--- src/rtl/gshare_btb_predictor.sv ---
// gshare_btb_predictor: gshare direction predictor plus tagged direct-mapped BTB.
//
// Fetch side:  pred_valid_i/pred_pc_i look up the PHT (indexed by PC XOR GHR) and the BTB in the
//              same cycle; pred_taken_o/pred_hit_o/pred_target_o are combinational, pred_ghr_o is
//              the GHR before this prediction's speculative shift.
// EX side:     upd_valid_i trains the PHT counter selected by upd_pc_i XOR upd_ghr_i, writes the
//              BTB on taken branches, and on upd_mispredict_i repairs the GHR from upd_ghr_i.
// Statistics:  stat_lookups_o / stat_mispredicts_o, 16-bit saturating.
// Reset:       rst_n, asynchronous active-low.
module gshare_btb_predictor #(
  parameter int unsigned PC_W   = 8,
  parameter int unsigned IDX_W  = 4,
  parameter int unsigned HIST_W = 4,
  parameter int unsigned CTR_W  = 2
) (
  input  logic              clk,
  input  logic              rst_n,
  input  logic              pred_valid_i,
  input  logic [PC_W-1:0]   pred_pc_i,
  output logic              pred_taken_o,
  output logic              pred_hit_o,
  output logic [PC_W-1:0]   pred_target_o,
  output logic [HIST_W-1:0] pred_ghr_o,
  input  logic              upd_valid_i,
  input  logic [PC_W-1:0]   upd_pc_i,
  input  logic              upd_taken_i,
  input  logic [PC_W-1:0]   upd_target_i,
  input  logic [HIST_W-1:0] upd_ghr_i,
  input  logic              upd_mispredict_i,
  output logic [15:0]       stat_lookups_o,
  output logic [15:0]       stat_mispredicts_o
);

  localparam int unsigned Entries = 2 ** IDX_W;
  localparam int unsigned TagW    = PC_W - IDX_W;
  // Weak-not-taken; evaluates to 0 when CTR_W == 1.
  localparam logic [CTR_W-1:0] CtrInit = CTR_W'((2 ** (CTR_W - 1)) - 1);
  localparam logic [CTR_W-1:0] CtrMax  = {CTR_W{1'b1}};

  logic [CTR_W-1:0]  pht_q        [Entries];
  logic [Entries-1:0] btb_valid_q;
  logic [TagW-1:0]   btb_tag_q    [Entries];
  logic [PC_W-1:0]   btb_target_q [Entries];
  logic [HIST_W-1:0] ghr_q, ghr_d;
  logic [15:0]       lookups_q, lookups_d;
  logic [15:0]       mispred_q, mispred_d;

  logic [IDX_W-1:0]  pred_idx, pred_pidx, upd_idx, upd_pidx;
  logic [TagW-1:0]   pred_tag, upd_tag;
  logic [CTR_W-1:0]  upd_ctr, upd_ctr_d;
  logic              recover;

  // Lookup path.
  always_comb begin
    pred_idx      = pred_pc_i[IDX_W-1:0];
    pred_tag      = pred_pc_i[PC_W-1:IDX_W];
    pred_pidx     = pred_idx ^ IDX_W'(ghr_q);
    pred_hit_o    = btb_valid_q[pred_idx] && (btb_tag_q[pred_idx] == pred_tag);
    pred_taken_o  = pred_hit_o && pht_q[pred_pidx][CTR_W-1];
    pred_target_o = pred_taken_o ? btb_target_q[pred_idx] : pred_pc_i + PC_W'(1);
    pred_ghr_o    = ghr_q;
  end

  // Training path and next-state for history and statistics.
  always_comb begin
    upd_idx   = upd_pc_i[IDX_W-1:0];
    upd_tag   = upd_pc_i[PC_W-1:IDX_W];
    upd_pidx  = upd_idx ^ IDX_W'(upd_ghr_i);
    upd_ctr   = pht_q[upd_pidx];
    upd_ctr_d = upd_ctr;
    if (upd_taken_i && (upd_ctr != CtrMax)) begin
      upd_ctr_d = upd_ctr + CTR_W'(1);
    end else if (!upd_taken_i && (upd_ctr != '0)) begin
      upd_ctr_d = upd_ctr - CTR_W'(1);
    end

    recover = upd_valid_i && upd_mispredict_i;
    // Shift-in via a truncating cast so HIST_W == 1 needs no special case.
    ghr_d = ghr_q;
    if (recover) begin
      ghr_d = HIST_W'({upd_ghr_i, upd_taken_i});
    end else if (pred_valid_i) begin
      ghr_d = HIST_W'({ghr_q, pred_taken_o});
    end

    lookups_d = lookups_q;
    if (pred_valid_i && (lookups_q != 16'hFFFF)) lookups_d = lookups_q + 16'd1;
    mispred_d = mispred_q;
    if (recover && (mispred_q != 16'hFFFF)) mispred_d = mispred_q + 16'd1;
  end

  always_ff @(posedge clk or negedge rst_n) begin
    if (!rst_n) begin
      for (int unsigned i = 0; i < Entries; i++) begin
        pht_q[i]        <= CtrInit;
        btb_tag_q[i]    <= '0;
        btb_target_q[i] <= '0;
      end
      btb_valid_q <= '0;
      ghr_q       <= '0;
      lookups_q   <= '0;
      mispred_q   <= '0;
    end else begin
      if (upd_valid_i) begin
        pht_q[upd_pidx] <= upd_ctr_d;
        if (upd_taken_i) begin
          btb_valid_q[upd_idx]  <= 1'b1;
          btb_tag_q[upd_idx]    <= upd_tag;
          btb_target_q[upd_idx] <= upd_target_i;
        end
      end
      ghr_q     <= ghr_d;
      lookups_q <= lookups_d;
      mispred_q <= mispred_d;
    end
  end

  assign stat_lookups_o     = lookups_q;
  assign stat_mispredicts_o = mispred_q;

endmodule

--- config.mk ---
export PLATFORM = ihp-sg13g2
export DESIGN_NAME = gshare_btb_predictor
export DESIGN_NICKNAME = d
export VERILOG_FILES = /design/src/rtl/gshare_btb_predictor.sv
export SDC_FILE = /design/constraint.sdc
export NUM_CORES = 1
export LEC_CHECK = 0
export BUFFER_PORTS_ARGS = -buffer_cell sg13g2_buf_2
export CAP_MARGIN = 25
export CORE_AREA = 18 18 228 231
export DETAILED_ROUTE_END_ITERATION = 7
export DIE_AREA = 0 0 246 249
export PLACE_DENSITY = 0.86
export SETUP_SLACK_MARGIN = 0.1
export SLEW_MARGIN = 20
export SYNTH_ARGS = -nofsm -noshare
export SYNTH_HDL_FRONTEND = slang
export SYNTH_SLANG_ARGS = --single-unit
--- constraint.sdc ---
create_clock -name clk -period 1.7 [get_ports clk]
set_input_delay 0.085 -clock clk [delete_from_list [all_inputs] [get_ports clk]]
set_output_delay 0.085 -clock clk [all_outputs]
set_load 0.02 [all_outputs]
# Word-level counts from Yosys, hierarchy flattened
# Index checks and enable logic that the tools add are counted.
[op_classes] n_reduce_logical=14 magnitude_cmp=9 div=0 n_mul=0 shifts=0 add_sub_neg=5 muxes=30 n_eq_ne=4 bitwise=7
[ops] op="$bwmux 128" count=1
[ops] op="$bwmux 64" count=1
[ops] op="$add 16x1->16 const B" count=2
[ops] op="$bmux 8 s4" count=1
[ops] op="$bwmux 32" count=1
[ops] op="$demux 8 s4" count=1
[ops] op="$mux 8" count=4
[ops] op="$ne 16x16->1 const B" count=2
[ops] op="$ge 5x5->1 const B" count=4
[ops] op="$mux 4" count=5
[ops] op="$not 4->5" count=4
[ops] op="$bmux 2 s4" count=2
[ops] op="$bmux 4 s4" count=1
[ops] op="$demux 4 s4" count=1
[ops] op="$or 16x16->16" count=1
[ops] op="$mux 2" count=7
[ops] op="$logic_and 1x1->1" count=10
[ops] op="$lt 4x5->1 const B" count=2
[ops] op="$lt 5x1->1 const B" count=2
[ops] op="$add 8x1->8 const B" count=1
[ops] op="$demux 2 s4" count=1
[ops] op="$xor 4x4->4" count=2
[ops] op="$bmux 1 s4" count=1
[ops] op="$demux 1 s4" count=1
[ops] op="9 further kinds" count=11
[totals] latch_bits=0 mem_count=0 ff_bits=276 ramBits=0 elab_cells=121 romBits=0 input_bits=34

# Depth between registers and ports, before layout
# Gate-level depths: netlist of run 1.
[logic_depth] word_depth=10 depth_mapped=12

# Least setup slack after synthesis of run 1
# OpenSTA, ideal clock, no wires.
[synth_path] kind="flip-flop to output port" startpoint="register ghr_q[1] (netlist: pred_ghr_o[1])" endpoint="output port pred_target_o[4]" path_stages_with_launch=9 arrival_ps=1615 slack_ps=0 n_path_buf=2 required_time_ps=1615 path_cell_list="dfrbpq_1 > xor2_1 > mux4_1 > a22oi_1 > a221oi_1 > nand2_2 > buf_8 > buf_8 > a221oi_1"
[synth_via] elab_chain_len=7
[synth_lines] item="start: declaration" line_no="44" text="logic [HIST_W-1:0] ghr_q, ghr_d;"
[synth_lines] item="start signal: assignment" line_no="112" text="ghr_q <= ghr_d;"
[synth_lines] item="$xor 4x4->4" line_no="57" text="pred_pidx = pred_idx ^ IDX_W'(ghr_q);"
[synth_lines] item="$not 4->5 (implied by the code)" line_no="59" text="pred_taken_o = pred_hit_o && pht_q[pred_pidx][CTR_W-1];"
[synth_lines] item="$bmux 2 s4" line_no="59"
[synth_lines] item="$mux 2 (implied by the code) (2 in series)" line_no="59"
[synth_lines] item="$logic_and 1x1->1" line_no="59"
[synth_lines] item="$mux 8" line_no="60" text="pred_target_o = pred_taken_o ? btb_target_q[pred_idx] : pred_pc_i + PC_W'(1);"
[synth_lines] item="end: declaration" line_no="22" text="output logic [PC_W-1:0] pred_target_o,"
# Every way passes these cells. The select of a mux whose other input is x is not followed.

# Worst setup path in the final report of run 1
[layout_path] startpoint="register ghr_q[1] (netlist: pred_ghr_o[1])" endpoint="output port pred_target_o[3]"
# Same word-level chain as after synthesis.

==> impl_metrics.csv, run 1 <==
group,metric,value,unit
run_status,outcome,"finished with violations",
run_status,violations,"negative setup slack",
sta,grt_setup_unrepaired,"true",
sta,finClkSkew,0.00522,ns
sta,max_freq,0.528,GHz
detailed_routing,wl_metal4,1370,um
min_path,hold_class,"input pin to flop",
clock_network,clk_pin_slew,0.03,ns
placed_design,dp_hpwl,32100,um
yosys,synth_cell_types,32,
cells_and_area,drive_gt1_share,16.7,%
power_and_ir_drop,irDropWorstVdd,12400,uV
clock_network,clock_latency,0.30,ns
sta,maxSlewViolCount,0,
yosys,yosys_warnings,1,
placed_design,gp_congestion,0.505,
cells_and_area,final_cells,1183,
floorplan,ios,80,
power_and_ir_drop,switchingPower,3.55,mW
power_and_ir_drop,swShare,18.0,%
power_and_ir_drop,combPwrFrac,13.3,%
floorplan,start_util,54.0,%
cells_and_area,areaGrowthSynthToFinish,17.5,%
worst_setup_path,cp-start-kind,"flop",
detailed_routing,dr_wl_metal3,20100,um
min_path,hold_depth,2,
global_route,track_usage,9.51,%
floorplan,taps,0,
sta,tightestPinTransition,0.484,ns
power_and_ir_drop,clock_power_share,28.8,%
clock_network,cts.sinks,276,
worst_setup_path,crit_arrival,1.81,ns
clock_network,cts_root_buffer,"buf_8",
worst_setup_path,path_class,"flop to output port",
cells_and_area,utilization,63.5,%
sta,drv_fanout,0,
clock_network,clk_path_buf_depth,3,
placed_design,post-place-ws,-0.0871,ns
yosys,synth-seq-area-share,56.4,%
clock_network,cts_tree,"built",
placed_design,dp_cells,1106,
detailed_routing,firstDrtPassIters,5,
global_route,use_metal4,0.352,%
cells_and_area,diodes,0,
worst_setup_path,required,1.62,ns
power_and_ir_drop,power,19.7,mW
detailed_routing,vias_per_cell,7.01,
placed_design,port_buffers,79,
detailed_routing,vias,8290,
global_route,metal2_usage,23.3,%
global_route,grt_max_degree,9,
yosys,synth-seq-cells,276,
worst_setup_path,reg2regPathDepth,12,
detailed_routing,ant_nets,0,
cells_and_area,final_cell_area,0.0282,sq mm
cells_and_area,final_nets,1213,
yosys,synthCells,927,
yosys,synth_area_per_cell,25.9,sq um
sta,report.final.hold_viol_count,0,
global_route,grt_pass1_wl,67500,um
floorplan,row_count,56,
sta,setup_viol,10,
floorplan,die_w,246,um
power_and_ir_drop,power.share.sequential,57.9,%
sta,timing.setup.tns,-1.34,ns
yosys,syn-cell-area,0.0240,sq mm
global_route,top_usage_layer,"Metal2",
detailed_routing,drc_errors,0,
detailed_routing,drt_iter0_markers,550,
run,drv_cap,0,
sta,period_share,111,%
worst_setup_path,crit_fanout,8,
floorplan,coreArea,0.0444,sq mm
worst_setup_path,r2r_slack,0.15,ns
floorplan,die_area,0.0613,sq mm
clock_network,cts_buffers,44,
detailed_routing,drt-total-wl,44400,um
yosys,syn_nets,961,
power_and_ir_drop,p_int,16.2,mW
floorplan,die_h,249,um
power_and_ir_drop,leakagePower,1270,nW
sta,fin_hold_ws,0.0275,ns
power_and_ir_drop,power_density,699,mW/mm^2
detailed_routing,wl_per_cell,37.5,um
global_route,grt_pass1_vias,8992,
sta,setup_ws,-0.195,ns
sta,period_minus_slack,1.89,ns
global_route,gr-total-overflow,0,
global_route,antenna_found_initial,0,
placed_design,placed_area,0.0256,sq mm
detailed_routing,metal2_length,22900,um
global_route,grtUsagemetal3,15.3,%
worst_setup_path,endpoint_kind,"output port",
clock_network,htree_levels,3,
sta,slew_headroom,80.7,%
==> what timing repair did <==
| action | in CTS | in global routing |
|---|---|---|
| endpoints found under the hold margin | 24 | 0 |
| gates resized for setup | 14 | 24 |
| setup endpoints to repair | 10 | 35 |
| setup buffers | 4 | 9 |
| hold buffers | 14 | 0 |
| pin swaps | 4 | 9 |
==> synthesized netlist by cell type, drive strengths merged <==
master | instances | share of area, %
a21o | 3 | 0.16
a21oi | 17 | 0.64
a221oi | 3 | 0.18
a22oi | 2 | 0.091
and2 | 8 | 0.30
and3 | 8 | 0.42
and4 | 10 | 0.61
buf | 82 | 3.2
dfrbpq | 276 | 56
inv | 18 | 0.42
mux2 | 240 | 18
mux4 | 74 | 12
nand2 | 23 | 0.71
nand2b | 5 | 0.19
nand3 | 12 | 0.45
nand3b | 2 | 0.11
nand4 | 6 | 0.27
nor2 | 50 | 1.5
nor2b | 2 | 0.076
nor3 | 7 | 0.26
nor4 | 10 | 0.45
o21ai | 2 | 0.076
or2 | 21 | 0.79
or3 | 1 | 0.053
xnor2 | 31 | 1.9
xor2 | 14 | 0.85
==> sequential cells by signal (all words and copies together) (netlist names) <==
register and count:
pred_ghr_o 4, btb_target_q 128, pht_q 32, btb_valid_q 16
stat_lookups_o 16, stat_mispredicts_o 16, btb_tag_q 64
==> final timing paths <==
check | startpoint | end
max | pred_ghr_o[1] | pred_target_o[3]
min | upd_target_i[4] | btb_target_q[68]
max reg2reg | pred_ghr_o[1] | pred_ghr_o[0]
min reg2reg | stat_lookups_o[10] | stat_lookups_o[10]
max in group asynchronous | rst_n | btb_tag_q[8]
min in group asynchronous | rst_n | btb_tag_q[20]
==> cells in the final DEF, fill, tap and decap left out, types with 2 or more instances in the layout <==
master | synthesis | routed
buf_8 | 4 | 36
nand4_1 | 6 | 6
o21ai_1 | 2 | 2
or2_1 | 21 | 21
buf_2 | 12 | 98
buf_4 | 5 | 4
and3_1 | 8 | 8
nor3_1 | 7 | 7
dfrbpq_1 | 276 | 271
dlygate4sd3_1 | 0 | 13
xor2_1 | 14 | 14
nor2_2 | 0 | 3
a21oi_2 | 0 | 6
inv_1 | 17 | 16
nand2b_1 | 5 | 5
dfrbpq_2 | 0 | 5
a22oi_1 | 2 | 2
nor2b_1 | 2 | 2
xnor2_1 | 31 | 31
nor2_1 | 50 | 47
mux2_1 | 240 | 239
and4_1 | 10 | 10
nand3_1 | 12 | 12
and2_1 | 8 | 7
mux4_1 | 74 | 74
inv_2 | 1 | 2
nand2_1 | 22 | 22
a21o_1 | 3 | 3
buf_1 | 60 | 145
a221oi_1 | 3 | 3
nand3b_1 | 2 | 2
a21oi_1 | 17 | 11
buf_16 | 1 | 40
nor4_1 | 10 | 10
==> area by class of cell <==
type,count,area [sq um]
clock buffer,49,2030
clock inverter,1,10.9
fill,1875,16200
inverter,18,102
multi-input combinational,551,9640
sequential,276,13500
timing repair buffer,288,2860
==> power by group through the flow <==
| stage | Sequential (mW) | Clock, mW | Combinational [mW] |
|---|---|---|---|
| finish | 11.4 | 5.68 | 2.61 |
| global route | 11.5 | 5.93 | 2.80 |
| CTS | 11.4 | 5.71 | 2.56 |
| detailed placement | 11.5 | 0 | 2.49 |
| global placement | 11.4 | 0 | 2.42 |
| floorplan | 11.3 | 0 | 1.75 |
==> worst max-delay path, stage by stage (launching register included) <==
cell	delay, ns
dfrbpq_2	0.19
xor2_1	0.13
buf_8	0.11
mux4_1	0.22
a22oi_1	0.11
a221oi_1	0.10
buf_2	0.12
nand2_2	0.07
buf_8	0.09
mux2_1	0.16
mux2_1	0.12
buf_2	0.10
==> logic make-up (layout without fill, tap and decap cells) <==
| kind of cell | count (synthesis) | after routing | share of synthesized area [%] |
|---|---|---|---|
| AND/OR/NAND/NOR | 165 | 165 | 6.22 |
| AO/OA/AOI/OAI | 27 | 27 | 1.15 |
| buffers and inverters | 100 | 356 | 3.57 |
| multiplexers | 314 | 314 | 29.9 |
| XOR/XNOR | 45 | 45 | 2.72 |
| flip-flops | 276 | 276 | 56.4 |
==> metal layers <==
metal	vias up	share of wire, %
Metal2	3935	52
Metal3	182	45
Metal1	4171	-
Metal4	2	3.1
Metal5	-	0.027
No activity file was read; power rests on OpenSTA's default activity.
==> inputs of run 2 (changes only) <==
--- a/config.mk
+++ b/config.mk
@@ -5,12 +5,14 @@
 export SDC_FILE = /design/constraint.sdc
 export NUM_CORES = 1
 export LEC_CHECK = 0
+export ABC_AREA = 1
 export BUFFER_PORTS_ARGS = -buffer_cell sg13g2_buf_2
 export CAP_MARGIN = 25
-export CORE_AREA = 18 18 228 231
+export CORE_AREA = 18 18 232 235
 export DETAILED_ROUTE_END_ITERATION = 7
-export DIE_AREA = 0 0 246 249
+export DIE_AREA = 0 0 250 253
 export PLACE_DENSITY = 0.86
+export RECOVER_POWER = 50
 export SETUP_SLACK_MARGIN = 0.1
 export SLEW_MARGIN = 20
 export SYNTH_ARGS = -nofsm -noshare
==> run 2 against run 1 <==
Effect of this change: the flow still finishes with violations (negative setup slack); worst hold slack better by 0.0053 ns; total power is 1.8% lower; global-route usage is 1.4 points higher; area after synthesis is 3.6% higher; cell count is 63% higher; largest power group unchanged.
==> impl_metrics.csv, run 2 <==
group,metric,value,unit
run_status,outcome,"finished with violations",
yosys,synth_area_per_cell,15.4,sq um
yosys,synth.top_cell.area_share,54.5,%
cells_and_area,diodes,0,
clock_network,clk_pin_slew,0.03,ns
yosys,synthTopCellsByCount,"367 x nand2_1, 276 x dfrbpq_1, 241 x o21ai_1",
sta,grt_setup_unrepaired,"true",
detailed_routing,vias,12946,
yosys,synth_most_common_cell,"nand2_1",
detailed_routing,drc_errors,0,
floorplan,row_count,57,
sta,slew_headroom,79.6,%
min_path,hold_class,"input pin to flop",
sta,finClkSkew,0.00934,ns
cells_and_area,final_nets,1954,
sta,tightestPinTransition,0.512,ns
placed_design,dp_cells,1823,
yosys,synth-seq-cells,276,
floorplan,coreArea,0.0460,sq mm
worst_setup_path,cp-start-kind,"flop",
floorplan,taps,0,
floorplan,die_w,250,um
clock_network,cts_root_buffer,"buf_8",
worst_setup_path,crit_arrival,1.78,ns
yosys,yosys_warnings,1,
sta,period_minus_slack,1.86,ns
cells_and_area,largest_reg_flops,128,
worst_setup_path,crit_start,"pred_ghr_o[1]",
yosys,syn_nets,1648,
worst_setup_path,crit_fanout,8,
yosys,syn-cell-area,0.0248,sq mm
sta,drv_fanout,0,
yosys,yosys.area.top_type,"dfrbpq_1",
floorplan,die_h,253,um
worst_setup_path,path_class,"flop to output port",
detailed_routing,wl_per_cell,28.9,um
detailed_routing,drt_iter0_markers,1008,
run,drv_cap,0,
yosys,synthCells,1614,
yosys,ys.flop_type,"dfrbpq_1",
cells_and_area,final_cells,1924,
clock_network,clock_latency,0.30,ns
sta,report.final.hold_viol_count,0,
power_and_ir_drop,leakagePower,1260,nW
cells_and_area,top_register,"btb_target_q",
clock_network,cts_buffers,44,
floorplan,die_area,0.0633,sq mm
power_and_ir_drop,power_density,657,mW/mm^2
clock_network,clk_path_buf_depth,3,
cells_and_area,largestRegisters,"btb_target_q: 128 flops, btb_tag_q: 64 flops, pht_q: 32 flops",
placed_design,gp_congestion,0.466,
yosys,yosys-top-cells-area,"dfrbpq_1 54%, nand2_1 11%, o21ai_1 8.8%",
power_and_ir_drop,irDropWorstVdd,15300,uV
clock_network,cts.sinks,276,
sta,setup_ws,-0.162,ns
detailed_routing,vias_per_cell,6.73,
cells_and_area,final_cell_mix,"333 x nand2_1, 263 x dfrbpq_1, 241 x o21ai_1, 241 x buf_1, 182 x nand3_1",
yosys,synth_cell_types,26,
cells_and_area,areaGrowthSynthToFinish,18.6,%
placed_design,dp_hpwl,40100,um
floorplan,ios,80,
detailed_routing,ant_nets,0,
clock_network,cts_tree,"built",
yosys,synth-seq-area-share,54.5,%
sta,setup_viol,9,
global_route,gr-total-overflow,0,
worst_setup_path,timing.rr.start,"stat_mispredicts_o[0]",
sta,maxSlewViolCount,0,
min_path,hp-start,"upd_target_i[1]",
run_status,violations,"negative setup slack",
detailed_routing,firstDrtPassIters,5,
worst_setup_path,required,1.62,ns
sta,max_freq,0.537,GHz
sta,fin_hold_ws,0.0328,ns
clock_network,htree_levels,3,
sta,period_share,110,%
worst_setup_path,endpoint_kind,"output port",
detailed_routing,drt-total-wl,55500,um
placed_design,port_buffers,79,
global_route,grt_max_degree,9,
floorplan,start_util,53.9,%
global_route,track_usage,10.9,%
global_route,grt_pass1_wl,83500,um
cells_and_area,fillers,2141,
cells_and_area,drive_gt1_share,13.0,%
global_route,grt_pass1_vias,12186,
global_route,antenna_found_initial,0,
cells_and_area,final_common_cell,"nand2_1",
## run 2: timing repair
item | 4_1_cts | 5_1_grt
resized for setup | 30 | 54
hold endpoints to repair | 5 | 0
setup buffers | 17 | 29
hold buffers | 5 | 0
endpoints found under the setup margin | 37 | 46
cloned | 0 | 0
pin swaps | 19 | 44
## run 2: routing by layer
metal / wire length [um] / GRT usage [%] / vias up
Metal4: 4850 / 0.804 / 6
Metal5: 15 / 0 / -
Metal1: - / - / 6203
Metal2: 27800 / 27.9 / 6000
Metal3: 22800 / 16.2 / 737
## run 2: final timing paths
check / end / slack, ns / depth (start not counted)
min: btb_target_q[25] / 0.03 / 3
max in group asynchronous: btb_tag_q[51] / 0.72 / 4
min reg2reg: btb_valid_q[15] / 0.28 / 1
max: pred_target_o[3] / -0.16 / 15
min in group asynchronous: btb_target_q[49] / 0.19 / 1
max reg2reg: stat_mispredicts_o[13] / 0.05 / 12
## run 2: layout make-up
class	instances	area, sq um	share of cell area, %
timing repair buffer	368	3240	11.0
clock inverter	1	10.9	0.0370
sequential	276	13500	46.0
clock buffer	49	2030	6.88
inverter	87	486	1.65
multi-input combinational	1143	10100	34.4
## run 2: where the power goes
part	switching (mW)	internal, mW	total, mW
Clock	1.92	3.80	5.72
Combinational	1.43	1.07	2.49
Sequential	0.537	10.6	11.1
## run 2: metrics by stage
stage | TNS, ns | cell area, sq um | setup slack, ns | total power, mW | util [%]
floorplan | 0 | 24800 | 0.00974 | 12.5 | -
global placement | 0 | 26700 | 0.0299 | 13.3 | 57.9
detailed placement | -0.0757 | 26700 | -0.0278 | 13.4 | 57.9
CTS | -0.735 | 29100 | -0.0888 | 19.2 | 63.2
global route | -2.84 | 29500 | -0.279 | 19.9 | 64.0
finish | -1.23 | 29500 | -0.162 | 19.3 | 64.0
## run 2: cells by family after synthesis
logic type	share of synthesized area, %
AND/OR/NAND/NOR	25.0
flip-flops	54.5
buffers and inverters	5.47
XOR/XNOR	2.16
AO/OA/AOI/OAI	12.9
## run 2: critical path: stages (launching register included)
cell	delay (ns)
dfrbpq_2	0.20
inv_4	0.03
nand2_2	0.03
nand2_2	0.11
buf_8	0.12
a21oi_2	0.08
o21ai_1	0.10
a21oi_1	0.09
nor2_1	0.05
o21ai_1	0.08
buf_2	0.13
nand3_1	0.11
buf_4	0.13
nand2_1	0.04
nand2_1	0.07
buf_2	0.11
==> inputs of run 3 (changes only) <==
--- a/config.mk
+++ b/config.mk
@@ -11,6 +11,7 @@
 export CORE_AREA = 18 18 232 235
 export DETAILED_ROUTE_END_ITERATION = 7
 export DIE_AREA = 0 0 250 253
+export GPL_TIMING_DRIVEN = 0
 export PLACE_DENSITY = 0.86
 export RECOVER_POWER = 50
 export SETUP_SLACK_MARGIN = 0.1
==> run 3 against run 2 <==
Effect of this change: the flow still finishes with violations (negative setup slack); first-iteration DRC count is 39% higher; highest routed layer unchanged; sequential cell count stayed put; setup slack worse by 0.21 ns.
==> impl_metrics.csv, run 3 (synthesis gave the netlist of run 2 again) <==
group,metric,value,unit
run_status,outcome,"finished with violations",
run_status,violations,"negative setup slack",
cells_and_area,areaGrowthSynthToFinish,21.3,%
sta,tightestPinTransition,0.344,ns
sta,finClkSkew,0.00724,ns
worst_setup_path,cp.buffers_inverters,7,
detailed_routing,firstDrtPassIters,5,
sta,max_freq,0.482,GHz
floorplan,start_util,53.9,%
floorplan,die_area,0.0633,sq mm
run,drv_cap,0,
cells_and_area,final_nets,2002,
cells_and_area,utilization,65.5,%
sta,maxSlewViolCount,0,
sta,grt_setup_unrepaired,"true",
detailed_routing,vias,13938,
global_route,grt_pass1_vias,13068,
cells_and_area,largest_reg_flops,128,
worst_setup_path,r2r_slack,-0.13,ns
worst_setup_path,required,1.62,ns
floorplan,die_h,253,um
worst_setup_path,path_cells,"inv_2, nand2_2, nand2_2, buf_8, buf_16, a21oi_1, o21ai_1, nand3_1, nand3_1, o21ai_1, buf_2, nand3_1, buf_2, buf_8, nand2_2, nand2_2, buf_8",
clock_network,clk_pin_slew,0.03,ns
detailed_routing,vias_per_cell,7.07,
floorplan,ios,80,
cells_and_area,diodes,0,
min_path,hold_depth,3,
worst_setup_path,reg2reg_to,"stat_mispredicts_o[8]",
cells_and_area,largestRegisters,"btb_target_q: 128 flops, btb_tag_q: 64 flops, pht_q: 32 flops",
placed_design,dp_hpwl,46000,um
floorplan,row_count,57,
min_path,hold_class,"input pin to flop",
power_and_ir_drop,leakagePower,1240,nW
worst_setup_path,endpoint_kind,"output port",
sta,report.final.hold_viol_count,0,
worst_setup_path,cp-start-kind,"flop",
global_route,grt_max_degree,9,
floorplan,coreArea,0.0460,sq mm
sta,timing.setup.tns,-4.46,ns
detailed_routing,wl_per_cell,33.4,um
detailed_routing,drc_errors,0,
detailed_routing,drt-total-wl,65900,um
global_route,grt_pass1_wl,95000,um
sta,period_share,122,%
global_route,track_usage,12.8,%
detailed_routing,ant_nets,0,
worst_setup_path,cpMostUsedCell,"nand2_2",
floorplan,taps,0,
power_and_ir_drop,power_density,650,mW/mm^2
global_route,gr-total-overflow,0,
sta,slew_headroom,86.3,%
clock_network,cts.sinks,276,
clock_network,htree_levels,3,
global_route,antenna_found_initial,0,
min_path,hp-start,"upd_ghr_i[0]",
sta,period_minus_slack,2.08,ns
worst_setup_path,critical_path.top_delay_family,"buffers and inverters",
detailed_routing,drt_iter0_markers,1403,
sta,drv_fanout,0,
placed_design,gp_congestion,0.492,
worst_setup_path,path_class,"flop to output port",
cells_and_area,top_register,"btb_target_q",
clock_network,cts_buffers,44,
worst_setup_path,crit_arrival,1.99,ns
min_path,hold_path_end,"pred_ghr_o[1]",
cells_and_area,final_cell_mix,"333 x nand2_1, 279 x buf_1, 267 x dfrbpq_1, 241 x o21ai_1, 182 x nand3_1",
sta,setup_ws,-0.375,ns
clock_network,cts_tree,"built",
worst_setup_path,slowest_stage,"dfrbpq_2",
clock_network,cts_root_buffer,"buf_8",
clock_network,clock_latency,0.31,ns
worst_setup_path,crit_fanout,8,
worst_setup_path,reg2regPathDepth,18,
worst_setup_path,timing.rr.start,"stat_mispredicts_o[0]",
placed_design,port_buffers,71,
clock_network,clk_path_buf_depth,3,
worst_setup_path,crit_path_max_incr_delay,0.21,ns
cells_and_area,drive_gt1_share,13.6,%
floorplan,die_w,250,um
power_and_ir_drop,power,19.6,mW
placed_design,post-place-ws,-0.788,ns
sta,setup_viol,29,
power_and_ir_drop,irDropWorstVdd,17800,uV
cells_and_area,final_common_cell,"nand2_1",
run 3: layer usage:
metal   wire (um)  GRT usage, %
Metal5        154             0
Metal4       8370          1.86
Metal3      26900          19.0
Metal2      30500          31.7
run 3: per-stage QoR:
| step | hold slack (ns) | cell area [sq um] | std cells |
|---|---|---|---|
| 4_1_cts | 0.00156 | 29600 | 1944 |
| 6_report | 0.0297 | 30100 | 1972 |
| 2_1_floorplan | 0.182 | 24800 | 1614 |
| 5_1_grt | 0.0249 | 30100 | 1972 |
| 3_3_place_gp | 0.273 | 25500 | 1685 |
| 3_5_place_dp | 0.276 | 26500 | 1828 |
run 3: worst max-delay path by stage:
stage                                startpoint                endpoint  slack, ns  depth (start not counted)
after floorplan           stat_mispredicts_o[0]  stat_mispredicts_o[10]       0.01                         11
after global placement                    rst_n       stat_lookups_o[7]      -1.89                          1
after detailed placement           pred_pc_i[0]        pred_target_o[3]      -0.79                         15
after CTS                         pred_ghr_o[1]        pred_target_o[3]      -0.20                         17
after global routing              pred_ghr_o[1]        pred_target_o[3]      -0.52                         17
final                             pred_ghr_o[1]        pred_target_o[3]      -0.38                         17
run 3: final cells by class:
type | instances | area (sq um)
clock inverters | 1 | 10.9
plain buffers | 108 | 980
multi-input cells | 1143 | 10200
repair buffers | 308 | 2910
clock buffers | 49 | 2030
inverters | 87 | 497
fillers | 2068 | 15900
flip-flops and latches | 276 | 13500
run 3: what timing repair did:
action	in CTS	in global routing
setup buffers	63	28
setup endpoints to repair	61	58
hold endpoints to repair	2	0
hold buffers	3	0
gates resized for setup	115	69
pin swaps	30	28
run 3: worst register-to-register path: stages, from the launching register on:
cell	delay [ns]
dfrbpq_2	0.19
nand2_2	0.07
nor3_2	0.10
nand4_1	0.15
buf_1	0.11
buf_1	0.07
buf_1	0.08
buf_1	0.08
buf_1	0.07
buf_1	0.06
buf_1	0.06
buf_1	0.06
buf_1	0.06
buf_1	0.06
buf_2	0.08
o21ai_1	0.13
nor2b_2	0.14
nand3_1	0.08
nand2_1	0.05
run 3: where the power goes:
| part | total, mW | switching [mW] | internal, mW |
|---|---|---|---|
| Clock | 5.80 | 2.00 | 3.80 |
| Sequential | 11.1 | 0.524 | 10.6 |
| Combinational | 2.67 | 1.57 | 1.10 |
